## src/rtl/add_serial_param_pkg.sv

```systemverilog
// Shared types and constants for the digit-serial adder/subtractor.
package add_serial_pkg;

  // Controller states. CHK is only reachable when ADD_SERIAL_KEY_EN is defined.
  typedef enum logic [1:0] {
    IDLE = 2'd0,
    CHK  = 2'd1,
    ADD  = 2'd2,
    DONE = 2'd3
  } state_e;

  // Key that the decoy prologue expects when the instance does not override it.
  localparam logic [3:0] KEY_DEFAULT = 4'b1011;

  // Only digit widths of 1, 2 and 4 bits are supported.
  function automatic bit d_is_legal(input int d);
    return (d == 1) || (d == 2) || (d == 4);
  endfunction

endpackage

```

## src/rtl/add_serial_param_if.sv

```systemverilog
// Start/result handshake bundle for add_serial_param.
interface add_serial_param_if #(
  parameter int W       = 8,
  parameter int KEY_LEN = 4
);
  logic               start_valid;
  logic               start_ready;
  logic [W-1:0]       a;
  logic [W-1:0]       b;
  logic               sub;
  logic [KEY_LEN-1:0] key;
  logic               res_valid;
  logic               res_ready;
  logic [W-1:0]       res;
  logic               cout;
  logic               ovf;
  logic               err;

  modport master (
    output start_valid, a, b, sub, key, res_ready,
    input  start_ready, res_valid, res, cout, ovf, err
  );

  modport slave (
    input  start_valid, a, b, sub, key, res_ready,
    output start_ready, res_valid, res, cout, ovf, err
  );
endinterface

```

## src/rtl/add_serial_param_digit.sv

```systemverilog
// Combinational D-bit digit adder. Besides the carry-out it exports the carry
// flowing into its top bit, which the controller needs for signed overflow.
module add_serial_digit #(
  parameter int D = 1
) (
  input  logic [D-1:0] a_i,
  input  logic [D-1:0] b_i,
  input  logic         cin_i,
  output logic [D-1:0] sum_o,
  output logic         cout_o,
  output logic         cmsb_o
);

  logic [D:0] full;

  // D+1-bit sum keeps the carry-out as the top bit
  always_comb begin
    full = {1'b0, a_i} + {1'b0, b_i} + {{D{1'b0}}, cin_i};
  end

  assign sum_o  = full[D-1:0];
  assign cout_o = full[D];
  // Carry into bit D-1 recovered from that bit's sum and operand bits.
  assign cmsb_o = full[D-1] ^ a_i[D-1] ^ b_i[D-1];

endmodule

```

## src/rtl/add_serial_param.sv

```systemverilog
// Digit-serial adder/subtractor, D bits per cycle, LSB first.
// Optional feature macro: ADD_SERIAL_KEY_EN adds a key-checked CHK prologue
// between operand capture and the arithmetic; without it key is ignored and
// err is constant 0.
module add_serial_param
  import add_serial_pkg::*;
#(
  parameter int                 W       = 8,
  parameter int                 D       = 1,
  parameter int                 KEY_LEN = 4,
  parameter logic [KEY_LEN-1:0] KEY     = KEY_LEN'(KEY_DEFAULT)
) (
  input logic               clk,
  input logic               rst_n,
  add_serial_param_if.slave bus
);

  localparam int            NDIG = W / D;
  localparam int            CW   = (NDIG > 1) ? $clog2(NDIG) : 1;
  localparam logic [CW-1:0] LAST = CW'(NDIG - 1);

  if (!d_is_legal(D) || (W % D) != 0 || KEY_LEN < 1) begin : g_bad_param
    $error("add_serial_param: illegal W/D/KEY_LEN combination");
  end

  state_e        state_q;
  logic [W-1:0]  a_q, b_q, res_q, res_d;
  logic          carry_q;
  logic [CW-1:0] cnt_q;
  logic          cout_q, ovf_q, err_q, res_valid_q, start_ready_q;

  logic [D-1:0]  dsum;
  logic          dcout, dcmsb;

`ifdef ADD_SERIAL_KEY_EN
  localparam int            KW   = (KEY_LEN > 1) ? $clog2(KEY_LEN) : 1;
  localparam logic [KW-1:0] KLST = KW'(KEY_LEN - 1);
  logic [KW-1:0] kidx_q;
`else
  logic unused_cfg;
  assign unused_cfg = ^{bus.key, KEY};
`endif

  add_serial_digit #(.D(D)) u_digit (
    .a_i    (a_q[D-1:0]),
    .b_i    (b_q[D-1:0]),
    .cin_i  (carry_q),
    .sum_o  (dsum),
    .cout_o (dcout),
    .cmsb_o (dcmsb)
  );

  // New digit enters res from the MSB side so the first digit ends up at the LSB.
  if (W == D) begin : g_res_one
    assign res_d = dsum;
  end else begin : g_res_shift
    assign res_d = {dsum, res_q[W-1:D]};
  end

  // Sequencer: operand capture, optional key prologue, serial add, result hold
  always_ff @(posedge clk or negedge rst_n) begin
    if (!rst_n) begin
      state_q       <= IDLE;
      a_q           <= '0;
      b_q           <= '0;
      carry_q       <= 1'b0;
      cnt_q         <= '0;
      res_q         <= '0;
      cout_q        <= 1'b0;
      ovf_q         <= 1'b0;
      err_q         <= 1'b0;
      res_valid_q   <= 1'b0;
      start_ready_q <= 1'b0;
`ifdef ADD_SERIAL_KEY_EN
      kidx_q        <= '0;
`endif
    end else begin
      err_q <= 1'b0;
      case (state_q)
        IDLE: begin
          start_ready_q <= 1'b1;
          if (bus.start_valid && start_ready_q) begin
            // Subtraction is A + ~B + 1: invert B and seed the carry.
            a_q           <= bus.a;
            b_q           <= bus.sub ? ~bus.b : bus.b;
            carry_q       <= bus.sub;
            cnt_q         <= '0;
            res_q         <= '0;
            cout_q        <= 1'b0;
            ovf_q         <= 1'b0;
            start_ready_q <= 1'b0;
`ifdef ADD_SERIAL_KEY_EN
            kidx_q        <= '0;
            state_q       <= CHK;
`else
            state_q       <= ADD;
`endif
          end
        end
`ifdef ADD_SERIAL_KEY_EN
        CHK: begin
          if (bus.key[kidx_q] != KEY[kidx_q]) begin
            a_q           <= '0;
            b_q           <= '0;
            carry_q       <= 1'b0;
            err_q         <= 1'b1;
            start_ready_q <= 1'b1;
            state_q       <= IDLE;
          end else if (kidx_q == KLST) begin
            cnt_q   <= '0;
            state_q <= ADD;
          end else begin
            kidx_q <= kidx_q + KW'(1);
          end
        end
`endif
        ADD: begin
          res_q   <= res_d;
          a_q     <= a_q >> D;
          b_q     <= b_q >> D;
          carry_q <= dcout;
          cnt_q   <= cnt_q + CW'(1);
          if (cnt_q == LAST) begin
            cout_q      <= dcout;
            ovf_q       <= dcmsb ^ dcout;
            res_valid_q <= 1'b1;
            state_q     <= DONE;
          end
        end
        DONE: begin
          if (bus.res_ready) begin
            res_valid_q   <= 1'b0;
            start_ready_q <= 1'b1;
            state_q       <= IDLE;
          end
        end
        default: state_q <= IDLE;
      endcase
    end
  end

  assign bus.start_ready = start_ready_q;
  assign bus.res_valid   = res_valid_q;
  assign bus.res         = res_q;
  assign bus.cout        = cout_q;
  assign bus.ovf         = ovf_q;
  assign bus.err         = err_q;

endmodule
```

## src/flat_wrapper.sv

```systemverilog
// flat-port wrapper written by rule: the top's interface ports become plain ports
module add_serial_param_flat import add_serial_pkg::*;
#(
  parameter int                 W       = 8,
  parameter int                 D       = 1,
  parameter int                 KEY_LEN = 4,
  parameter logic [KEY_LEN-1:0] KEY     = KEY_LEN'(KEY_DEFAULT)
)
  (clk, rst_n, bus_start_valid, bus_a, bus_b, bus_sub, bus_key, bus_res_ready, bus_start_ready, bus_res_valid, bus_res, bus_cout, bus_ovf, bus_err);
  add_serial_param_if #(.W(W), .KEY_LEN(KEY_LEN)) bus_i ();
  input logic clk;
  input logic rst_n;
  input wire logic [$bits(bus_i.start_valid)-1:0] bus_start_valid;
  input wire logic [$bits(bus_i.a)-1:0] bus_a;
  input wire logic [$bits(bus_i.b)-1:0] bus_b;
  input wire logic [$bits(bus_i.sub)-1:0] bus_sub;
  input wire logic [$bits(bus_i.key)-1:0] bus_key;
  input wire logic [$bits(bus_i.res_ready)-1:0] bus_res_ready;
  output wire logic [$bits(bus_i.start_ready)-1:0] bus_start_ready;
  output wire logic [$bits(bus_i.res_valid)-1:0] bus_res_valid;
  output wire logic [$bits(bus_i.res)-1:0] bus_res;
  output wire logic [$bits(bus_i.cout)-1:0] bus_cout;
  output wire logic [$bits(bus_i.ovf)-1:0] bus_ovf;
  output wire logic [$bits(bus_i.err)-1:0] bus_err;
  assign bus_i.start_valid = bus_start_valid;
  assign bus_i.a = bus_a;
  assign bus_i.b = bus_b;
  assign bus_i.sub = bus_sub;
  assign bus_i.key = bus_key;
  assign bus_i.res_ready = bus_res_ready;
  assign bus_start_ready = bus_i.start_ready;
  assign bus_res_valid = bus_i.res_valid;
  assign bus_res = bus_i.res;
  assign bus_cout = bus_i.cout;
  assign bus_ovf = bus_i.ovf;
  assign bus_err = bus_i.err;
  add_serial_param #(.W(W), .D(D), .KEY_LEN(KEY_LEN), .KEY(KEY)) u_core (.clk(clk), .rst_n(rst_n), .bus(bus_i));
endmodule
```

## config.mk

```make
export PLATFORM = asap7
export DESIGN_NAME = add_serial_param_flat
export DESIGN_NICKNAME = d
export VERILOG_FILES = /design/src/rtl/add_serial_param_pkg.sv /design/src/rtl/add_serial_param_if.sv /design/src/rtl/add_serial_param_digit.sv /design/src/rtl/add_serial_param.sv /design/src/flat_wrapper.sv
export SDC_FILE = /design/constraint.sdc
export NUM_CORES = 1
export LEC_CHECK = 0
export BUFFER_PORTS_ARGS = -buffer_cell BUFx2_ASAP7_75t_R
export CELL_PAD_IN_SITES_DETAIL_PLACEMENT = 1
export CELL_PAD_IN_SITES_GLOBAL_PLACEMENT = 1
export CORE_UTILIZATION = 45
export CORNER = BC
export CTS_CLUSTER_SIZE = 24
export DETAILED_ROUTE_END_ITERATION = 12
export PLACE_DENSITY_LB_ADDON = 0.15
export SLEW_MARGIN = 20
export SYNTH_ARGS = -nofsm -noshare
export SYNTH_HDL_FRONTEND = slang
export SYNTH_SLANG_ARGS = --single-unit
```

## constraint.sdc

```tcl
# times in ps, capacitances in fF
create_clock -name clk -period 220 [get_ports clk]
set_input_delay 33 -clock clk [delete_from_list [all_inputs] [get_ports clk]]
set_output_delay 33 -clock clk [all_outputs]
set_load 10 [all_outputs]
```

==> run summary, run 1 <==
The flow ran to the end, and the final reports show no timing, DRC or antenna violations. After clock tree synthesis, the setup repair step added 0 buffers. At the pin with the least slew margin, the transition time is 121 ps.

The worst setup path is captured at a register. The post-synthesis instance total is 174, and the number of global-route vias before repair is 1833. The run gives 512 µm as the post-detailed-routing wire length. Of the cells placed in the final design, the portion with a size suffix greater than 1 is 33.5%. The die covers 92.4 µm². Measured against its own limit, the worst slew margin works out to 62.3%. After the last flow step, the layout net total stands at 261. STA classifies the critical path startpoint as a register. The final critical-path required period works out to 197 ps.

Setup repair after global routing left no endpoint under its margin. In the routed layout, each cell is associated on average with a via count of 6.15. Averaged over all synthesized cells, the footprint is 0.150 µm². The floorplan step defined a core boundary enclosing 55.1 µm².

The final core utilization was 56.7%. At the end of routability-driven placement, the weighted congestion stood at 0.523. Global routing finished with a remaining overflow of 0. Number of hold buffers added after CTS: 0. Clock slew seen by the registers of the worst setup and hold paths: 25 ps. The tools report the highest achievable clock rate as 5.08 GHz.

TritonCTS built the clock tree. The minimum setup slack among reg-to-reg paths is 23 ps. The logs give 5 for the CTS buffer count and 47.3% for the starting density of the core. Among cell families on the critical path, the largest total delay comes from compound AO/OA/AOI/OAI gates. The fill cell instance count of the final layout was 403. The critical path is of the register to register type.

The count of buffers added on input and output ports is 32. The buffering stage count on the worst path with inverters included is 1, and the deepest clock path buffer count is 2. Summed over all cells, the static leakage comes to 14.2 nW. The tree is rooted in a BUFx2_ASAP7_75t_R. Summing all flip-flop and latch instances after layout gives 12.9 µm². The count of maximum capacitance violations was 0. The insertion delay to the later sink of the worst-skew pair was 37 ps. The first global-routing pass estimated 828 µm of wire. The run gives 23.2 ps as the post-route worst setup slack. The worst path uses 89.4% of the clock period. Leaving out fill and tap cells, the most frequent cell in the layout is BUFx2_ASAP7_75t_R. The number of detailed-route iterations in the first pass is 3, and the sequential fraction of the synthesis area is 49.4%.

The critical path runs through a total of 4 cells. Half-perimeter wire length after detailed placement: 373 µm. The worst-case IR drop observed on VDD is 0.00705 V. The layout-stage area growth over the synthesis result works out to 19.9%. At the worst endpoint, the arrival time is 223 ps. The detail route stage leaves a number of antenna-violating nets equal to 0.

The H-tree generated during clock tree synthesis spans 2 levels. Ranked by total cell area, the synthesized netlist is headed by DFFASRHQNx1_ASAP7_75t_R 49%, AO21x1_ASAP7_75t_R 6.0%, INVx1_ASAP7_75t_R 5.5%. The violation count after the first detailed-routing iteration came out at 33. The power per cell area is 44000 nW/µm², and the diode insertion count for antenna repair is 0. The run gives 35 as the largest net degree at the start of global routing. The library cells used most frequently in the layout, excluding fill and tap cells, are 37 x BUFx2_ASAP7_75t_R, 34 x DFFASRHQNx1_ASAP7_75t_R, 34 x TIEHIx1_ASAP7_75t_R, 33 x INVx1_ASAP7_75t_R, 18 x AO21x1_ASAP7_75t_R. On the critical path, the stage with the largest delay is an instance of DFFASRHQNx1_ASAP7_75t_R.

The die height works out to 9.61 µm. The startpoint of the lowest-slack register-to-register path is u_core.state_q[1]$_DFFE_PN0P_. The run gives 0 as the max-slew violation count.

Between clock sinks in the finished design, the worst skew comes to 3.27 ps. Along the worst path, the maximum fanout reaches 26. Data on the critical path is required at its endpoint by 246 ps. Summing all multi-input logic gate instances after layout gives 10.2 µm². The final hold slack was 6.10 ps.

The post-cts resize count came out at 0. Routed wire length per instance: 1.77 µm. The worst slack at placement is 26.2 ps. The worst register-to-register path ends at u_core.bus.res[4]$_DFFE_PN0P_. Setup violations remaining at the end of the flow were counted as 0. The cell taking the most area after synthesis is DFFASRHQNx1_ASAP7_75t_R. The run gives 0 as the remaining design rule violation count. Across every metal layer, demand over resource in global routing totals 7.31%. The number of cells traversed by the worst register-to-register path is 4.

Number of warning messages in the yosys log: 1. After synthesis the netlist holds a flip-flop and latch count of 34. The initialized floorplan defines 27 standard-cell rows. The share of Yosys cell area claimed by the top area cell type works out to 49.4%. The routed layout has 1783 vias. The signal on the critical path passes through INVx3 -> AO21x2 -> NAND2x2 -> AO32x2. Synthesis instantiated 30 different standard cells from the library. The cell area that synthesis handed to floorplanning was 26.1 µm². Clock tree synthesis found a total of 34 sinks.

The die boundary width was 9.61 µm; the worst stage delay on the critical path was 51 ps. Adding up every negative setup slack in the final design gives 0 ps. Count of final hold-check violations: 0. During I/O placement, the number of pins put on the boundary was 38. The class of the most critical hold timing path is input pin to asynchronous set/reset pin.
cells by family (layout without fill, tap and decap cells):
group,Yosys count,in the layout,synth area share (%)
AOI/OAI and AO/OA,48,48,21.1
xor gates and xnor gates,10,10,6.15
adders and majority gates,1,1,0.783
buffers and inverters,48,77,11.0
DFF,34,34,49.4
other,2,35,0.336
and+or+nand+nor,31,31,11.2
state kept, by name, indices dropped and copies added, names as in the netlist:
signal and flops:
u_core.a_q 8, u_core.b_q 8, u_core.bus.cout 1, u_core.bus.ovf 1
u_core.bus.res 8, u_core.bus.res_valid 1, u_core.bus.start_ready 1, u_core.carry_q 1
u_core.cnt_q 3, u_core.state_q 2
Yosys cell counts:
cell type	number
DFFASRHQNx1_ASAP7_75t_R	34
INVx1_ASAP7_75t_R	33
AO21x1_ASAP7_75t_R	18
AND3x1_ASAP7_75t_R	11
XOR2x2_ASAP7_75t_R	9
OA21x2_ASAP7_75t_R	8
AO222x2_ASAP7_75t_R	7
OR3x1_ASAP7_75t_R	7
AO32x1_ASAP7_75t_R	6
BUFx2_ASAP7_75t_R	6
AO32x2_ASAP7_75t_R	4
BUFx6f_ASAP7_75t_R	4
NAND2x1_ASAP7_75t_R	4
AND2x2_ASAP7_75t_R	3
BUFx3_ASAP7_75t_R	3
NOR3x1_ASAP7_75t_R	2
OAI21x1_ASAP7_75t_R	2
AND4x1_ASAP7_75t_R	1
AO21x2_ASAP7_75t_R	1
AOI211x1_ASAP7_75t_R	1
AOI22x1_ASAP7_75t_R	1
FAx1_ASAP7_75t_R	1
INVx2_ASAP7_75t_R	1
INVx3_ASAP7_75t_R	1
NAND2x2_ASAP7_75t_R	1
NOR2x1_ASAP7_75t_R	1
OR2x2_ASAP7_75t_R	1
TIEHIx1_ASAP7_75t_R	1
TIELOx1_ASAP7_75t_R	1
XNOR2x2_ASAP7_75t_R	1
metal layers:
metal | global-route usage [%] | vias up | wire (µm)
M5 | 2.86 | 0 | 23
M2 | 14.2 | 1000 | 186
M6 | 0 | 0 | 0
M7 | 0 | - | 0
M3 | 15.9 | 88 | 269
M1 | - | 669 | -
M4 | 2.60 | 26 | 32
worst max-delay path by stage:
| stage | startpoint | endpoint | slack [ps] |
|---|---|---|---|
| after floorplan | u_core.bus.start_ready$_DFFE_PN0P_ | u_core.bus.res[3]$_DFFE_PN0P_ | 42 |
| after global placement | u_core.state_q[1]$_DFFE_PN0P_ | u_core.bus.res[5]$_DFFE_PN0P_ | 28 |
| after detailed placement | u_core.state_q[1]$_DFFE_PN0P_ | u_core.bus.res[6]$_DFFE_PN0P_ | 26 |
| after CTS | u_core.state_q[1]$_DFFE_PN0P_ | u_core.bus.res[3]$_DFFE_PN0P_ | 25 |
| after global routing | u_core.state_q[1]$_DFFE_PN0P_ | u_core.bus.res[4]$_DFFE_PN0P_ | 17 |
| final | u_core.state_q[1]$_DFFE_PN0P_ | u_core.bus.res[4]$_DFFE_PN0P_ | 23 |
cell type report:
type | instances | share of cell area (%)
clock buffers | 8 | 2.85
inverters | 35 | 5.04
multi-input cells | 90 | 32.7
flip-flops and latches | 34 | 41.2
well taps | 54 | 5.04
tie cells | 35 | 4.90
repair buffers | 34 | 8.21
power by group:
group          switching (mW)  internal [mW]  total (mW)
sequential             0.0577          0.368       0.426
combinational           0.441          0.340       0.781
clock                  0.0784         0.0916       0.170
total                   0.577          0.799        1.38
per-stage QoR:
| stage | instances | power, mW | area (µm²) |
|---|---|---|---|
| after floorplan | 207 | 1.15 | 27.5 |
| after global placement | 282 | 1.20 | 30.4 |
| after detailed placement | 282 | 1.22 | 30.4 |
| after CTS | 290 | 1.38 | 31.3 |
| after global routing | 290 | 1.42 | 31.3 |
| final | 290 | 1.38 | 31.3 |
(Power assumes the default switching activity.)
==> inputs of run 2 (changes only) <==
- clock period: 220 -> 210 ps (I/O delays scaled with it)
==> run 2 against run 1 <==
  * Combinational power grew 6.4%
  * Global-route usage about the same
  * Register-to-register slack improved by 3 ps
  * Worst setup slack better by 2.5 ps
  * Cell area grew 0.23%
  * Routed wire length fell by 1.8%
  * Critical path depth unchanged
  * Maximum frequency grew 6.8%
  * Sequential share of layout area is 0.096 points lower
  * Sequential power rose by 3%
  * Largest power group unchanged
==> run summary, run 2 (same netlist as run 1, synthesis figures left out) <==
Commonest non-fill, non-tap cell in the layout: BUFx2_ASAP7_75t_R. The number of hold buffers added after CTS is 0 (unchanged), and the count of maximum capacitance violations is 0 (unchanged). Total clock sinks: 34 (unchanged). For the number of detailed-route iterations in the first pass, the log shows 4 (+1). The highest achievable clock rate is 5.43 GHz (+6.8%).

The critical path's top delay family was compound AO/OA/AOI/OAI gates. The buffers inserted during post-CTS setup optimization is 0 (unchanged), and the count of final hold-check violations is 0 (unchanged). For the number of placement rows, the log shows 27 (unchanged). The number of buffers added on ports works out to 32 (unchanged). The layout-stage area growth over the synthesis result was 20.2%; the starting density of the core was 47.3% (unchanged). The M3 track demand over resource was 15.0% (-0.91 points). For the final RePlAce weighted congestion, the log shows 0.523 (about the same). Deepest clock path buffer count: 2 (unchanged).

The routed wire length per instance was 1.72 µm (-2.4%). The die height works out to 9.61 µm (unchanged). The post-detailed-routing wire length is 503 µm (-1.8%), and the number of global-route vias before repair is 1831 (-0.11%). Walking the worst path, the cells encountered are INVx2 -> AO21x2 -> NAND2x2 -> AO32x2. The tools report the diode insertion count for antenna repair as 0 (unchanged). For the max-slew violation count, the log shows 0 (unchanged).

The clock slew seen by the registers of the worst setup and hold paths works out to 23 ps (-2 ps). The tools report the overall track demand over capacity in global routing as 7.28% (-0.028 points). The M4 track demand over resource in global routing was 2.65% (+0.046 points); the die boundary width was 9.61 µm (unchanged). The run gives 839 µm (+1.3%) as the first-pass GRT wire length. The tools report the endpoint class of the critical path as a register.

For the power share of the sequential group, the log shows 30.4% (-0.5 points). The logs give 363 µm (-2.5%) for the half-perimeter wire length after detailed placement and 0.00743 V (+5.3%) for the peak supply drop. The cell type of the slowest stage on the worst timing path is DFFASRHQNx1_ASAP7_75t_R. The final critical-path required period was 184 ps (-12.5 ps). For the max-slew headroom at the worst pin, the log shows 65.9% (+3.6 points). The cell area after placement was 30.5 µm² (+0.38%); the final sum of negative setup slack was 0 ps (unchanged).

Fraction of final layout cells sized beyond drive strength 1: 34.0% (+0.56 points). TritonCTS built the clock tree. The cell area after layout came out at 31.3 µm² (+0.23%). The CTS buffer count was 5 (unchanged); the boundary pin count was 38 (unchanged). The class of the most critical hold timing path was input pin to register.

The run finished with clean final reports. The total grt overflow was 0 (unchanged); the fraction of M2 tracks used by global routing was 15.2% (+0.97 points). The total number of vias was 1850 (+3.8%); the share of the clock period used by the worst path was 87.7% (-1.7 points). Violation count after the first detailed-routing iteration: 69 (+110%).

The critical path in this run is classified as register to register. The number of nets in the finished design is 263 (+0.77%). The buffering stage count on the worst path with inverters included came out at 1 (unchanged).

For the setup skew after layout, the log shows 5.08 ps (+1.81 ps). For the minimum setup slack among reg-to-reg paths, the log shows 26 ps (+3 ps). The net switching power figure is 0.609 mW (+5.5%). The power per cell area was 46200 nW/µm² (+4.8%); the required time at the endpoint of the critical path was 237 ps (-10 ps). The tools report the number of H-tree branching levels as 2 (unchanged).

The worst stage delay on the critical path was 53 ps (+2 ps); the part of the power in the clock network was 12.1% (-0.3 points). The power share of the combinational group was 57.5% (+0.8 points); the switching power share of the total was 42.1% (+0.14 points). The transition time at the pin with the least slew margin is 109 ps (-11.5 ps).

The total die area is 92.4 µm² (unchanged), and the arrival time of the worst setup path is 211 ps (-12 ps). The largest driver fanout on the critical path works out to 26 (unchanged). The tools report the kind of start point of the critical path as a register. The internal power was 0.838 mW (+4.8%); the average vias per placed instance was 6.34 (+3.0%). The count of antenna-violating nets left after detailed routing is 0 (unchanged), and the post-cts resize count is 0 (unchanged). The tools report the final count of negative-setup-slack endpoints as 0 (unchanged).

Setup repair after global routing left no endpoint under its margin. The run gives 35 (unchanged) as the largest net degree at the start of global routing. The insertion delay to the later sink of the worst-skew pair came out at 40 ps (+2 ps). The busiest layer in global routing is M2. The remaining design rule violation count is 0 (unchanged). Clock tree synthesis selected as its root buffer the cell BUFx2_ASAP7_75t_R. The library cells used most frequently in the layout, excluding fill and tap cells, are 38 x BUFx2_ASAP7_75t_R, 34 x DFFASRHQNx1_ASAP7_75t_R, 34 x TIEHIx1_ASAP7_75t_R, 33 x INVx1_ASAP7_75t_R, 18 x AO21x1_ASAP7_75t_R. The area of the core came out at 55.1 µm² (unchanged). The leakage power figure is 14.3 nW (+0.49%).
## run 2: layer usage
metal	wire length, µm	part of all wire (%)
M2	183	36
M3	256	51
M4	38	7.6
M5	25	5.0
M6	0	0
M7	0	0
## run 2: per-stage QoR
stage / cells / setup WS [ps] / power (mW) / utilization (%) / hold WS [ps]
floorplan: 207 / 32.3 / 1.21 / - / 14.6
global placement: 284 / 31.4 / 1.27 / 55.3 / 38.1
detailed placement: 284 / 29.6 / 1.28 / 55.3 / 39.3
CTS: 292 / 27.7 / 1.45 / 56.9 / 6.24
global route: 292 / 20.8 / 1.49 / 56.9 / 4.74
finish: 292 / 25.8 / 1.45 / 56.9 / 7.41
## run 2: worst paths after layout
| check | start | endpoint | cells after the start |
|---|---|---|---|
| setup / recovery | u_core.bus.start_ready$_DFFE_PN0P_ | u_core.bus.res[3]$_DFFE_PN0P_ | 4 |
| hold / removal | bus_a[7] | u_core.a_q[7]$_DFFE_PN0P_ | 2 |
| setup reg to reg | u_core.bus.start_ready$_DFFE_PN0P_ | u_core.bus.res[3]$_DFFE_PN0P_ | 4 |
| hold reg to reg | u_core.bus.res_valid$_DFFE_PN0P_ | u_core.bus.res_valid$_DFFE_PN0P_ | 1 |
| max in group asynchronous | rst_n | u_core.bus.res[6]$_DFFE_PN0P_ | 1 |
| min in group asynchronous | rst_n | u_core.b_q[3]$_DFFE_PN0P_ | 1 |
## run 2: power by group through the flow
stage	registers, mW	logic [mW]	clock network [mW]
floorplan	0.440	0.766	0
global placement	0.445	0.821	0
detailed placement	0.448	0.831	0
CTS	0.440	0.834	0.176
global route	0.446	0.865	0.183
finish	0.440	0.831	0.176
## run 2: cell type report
cell class / instances / area (µm²)
multi-input cells: 90 / 10.2
tie cells: 35 / 1.53
inverters: 35 / 1.57
well taps: 54 / 1.57
repair buffers: 36 / 2.68
fillers: 413 / 23.8
flip-flops and latches: 34 / 12.9
clock buffers: 8 / 0.846
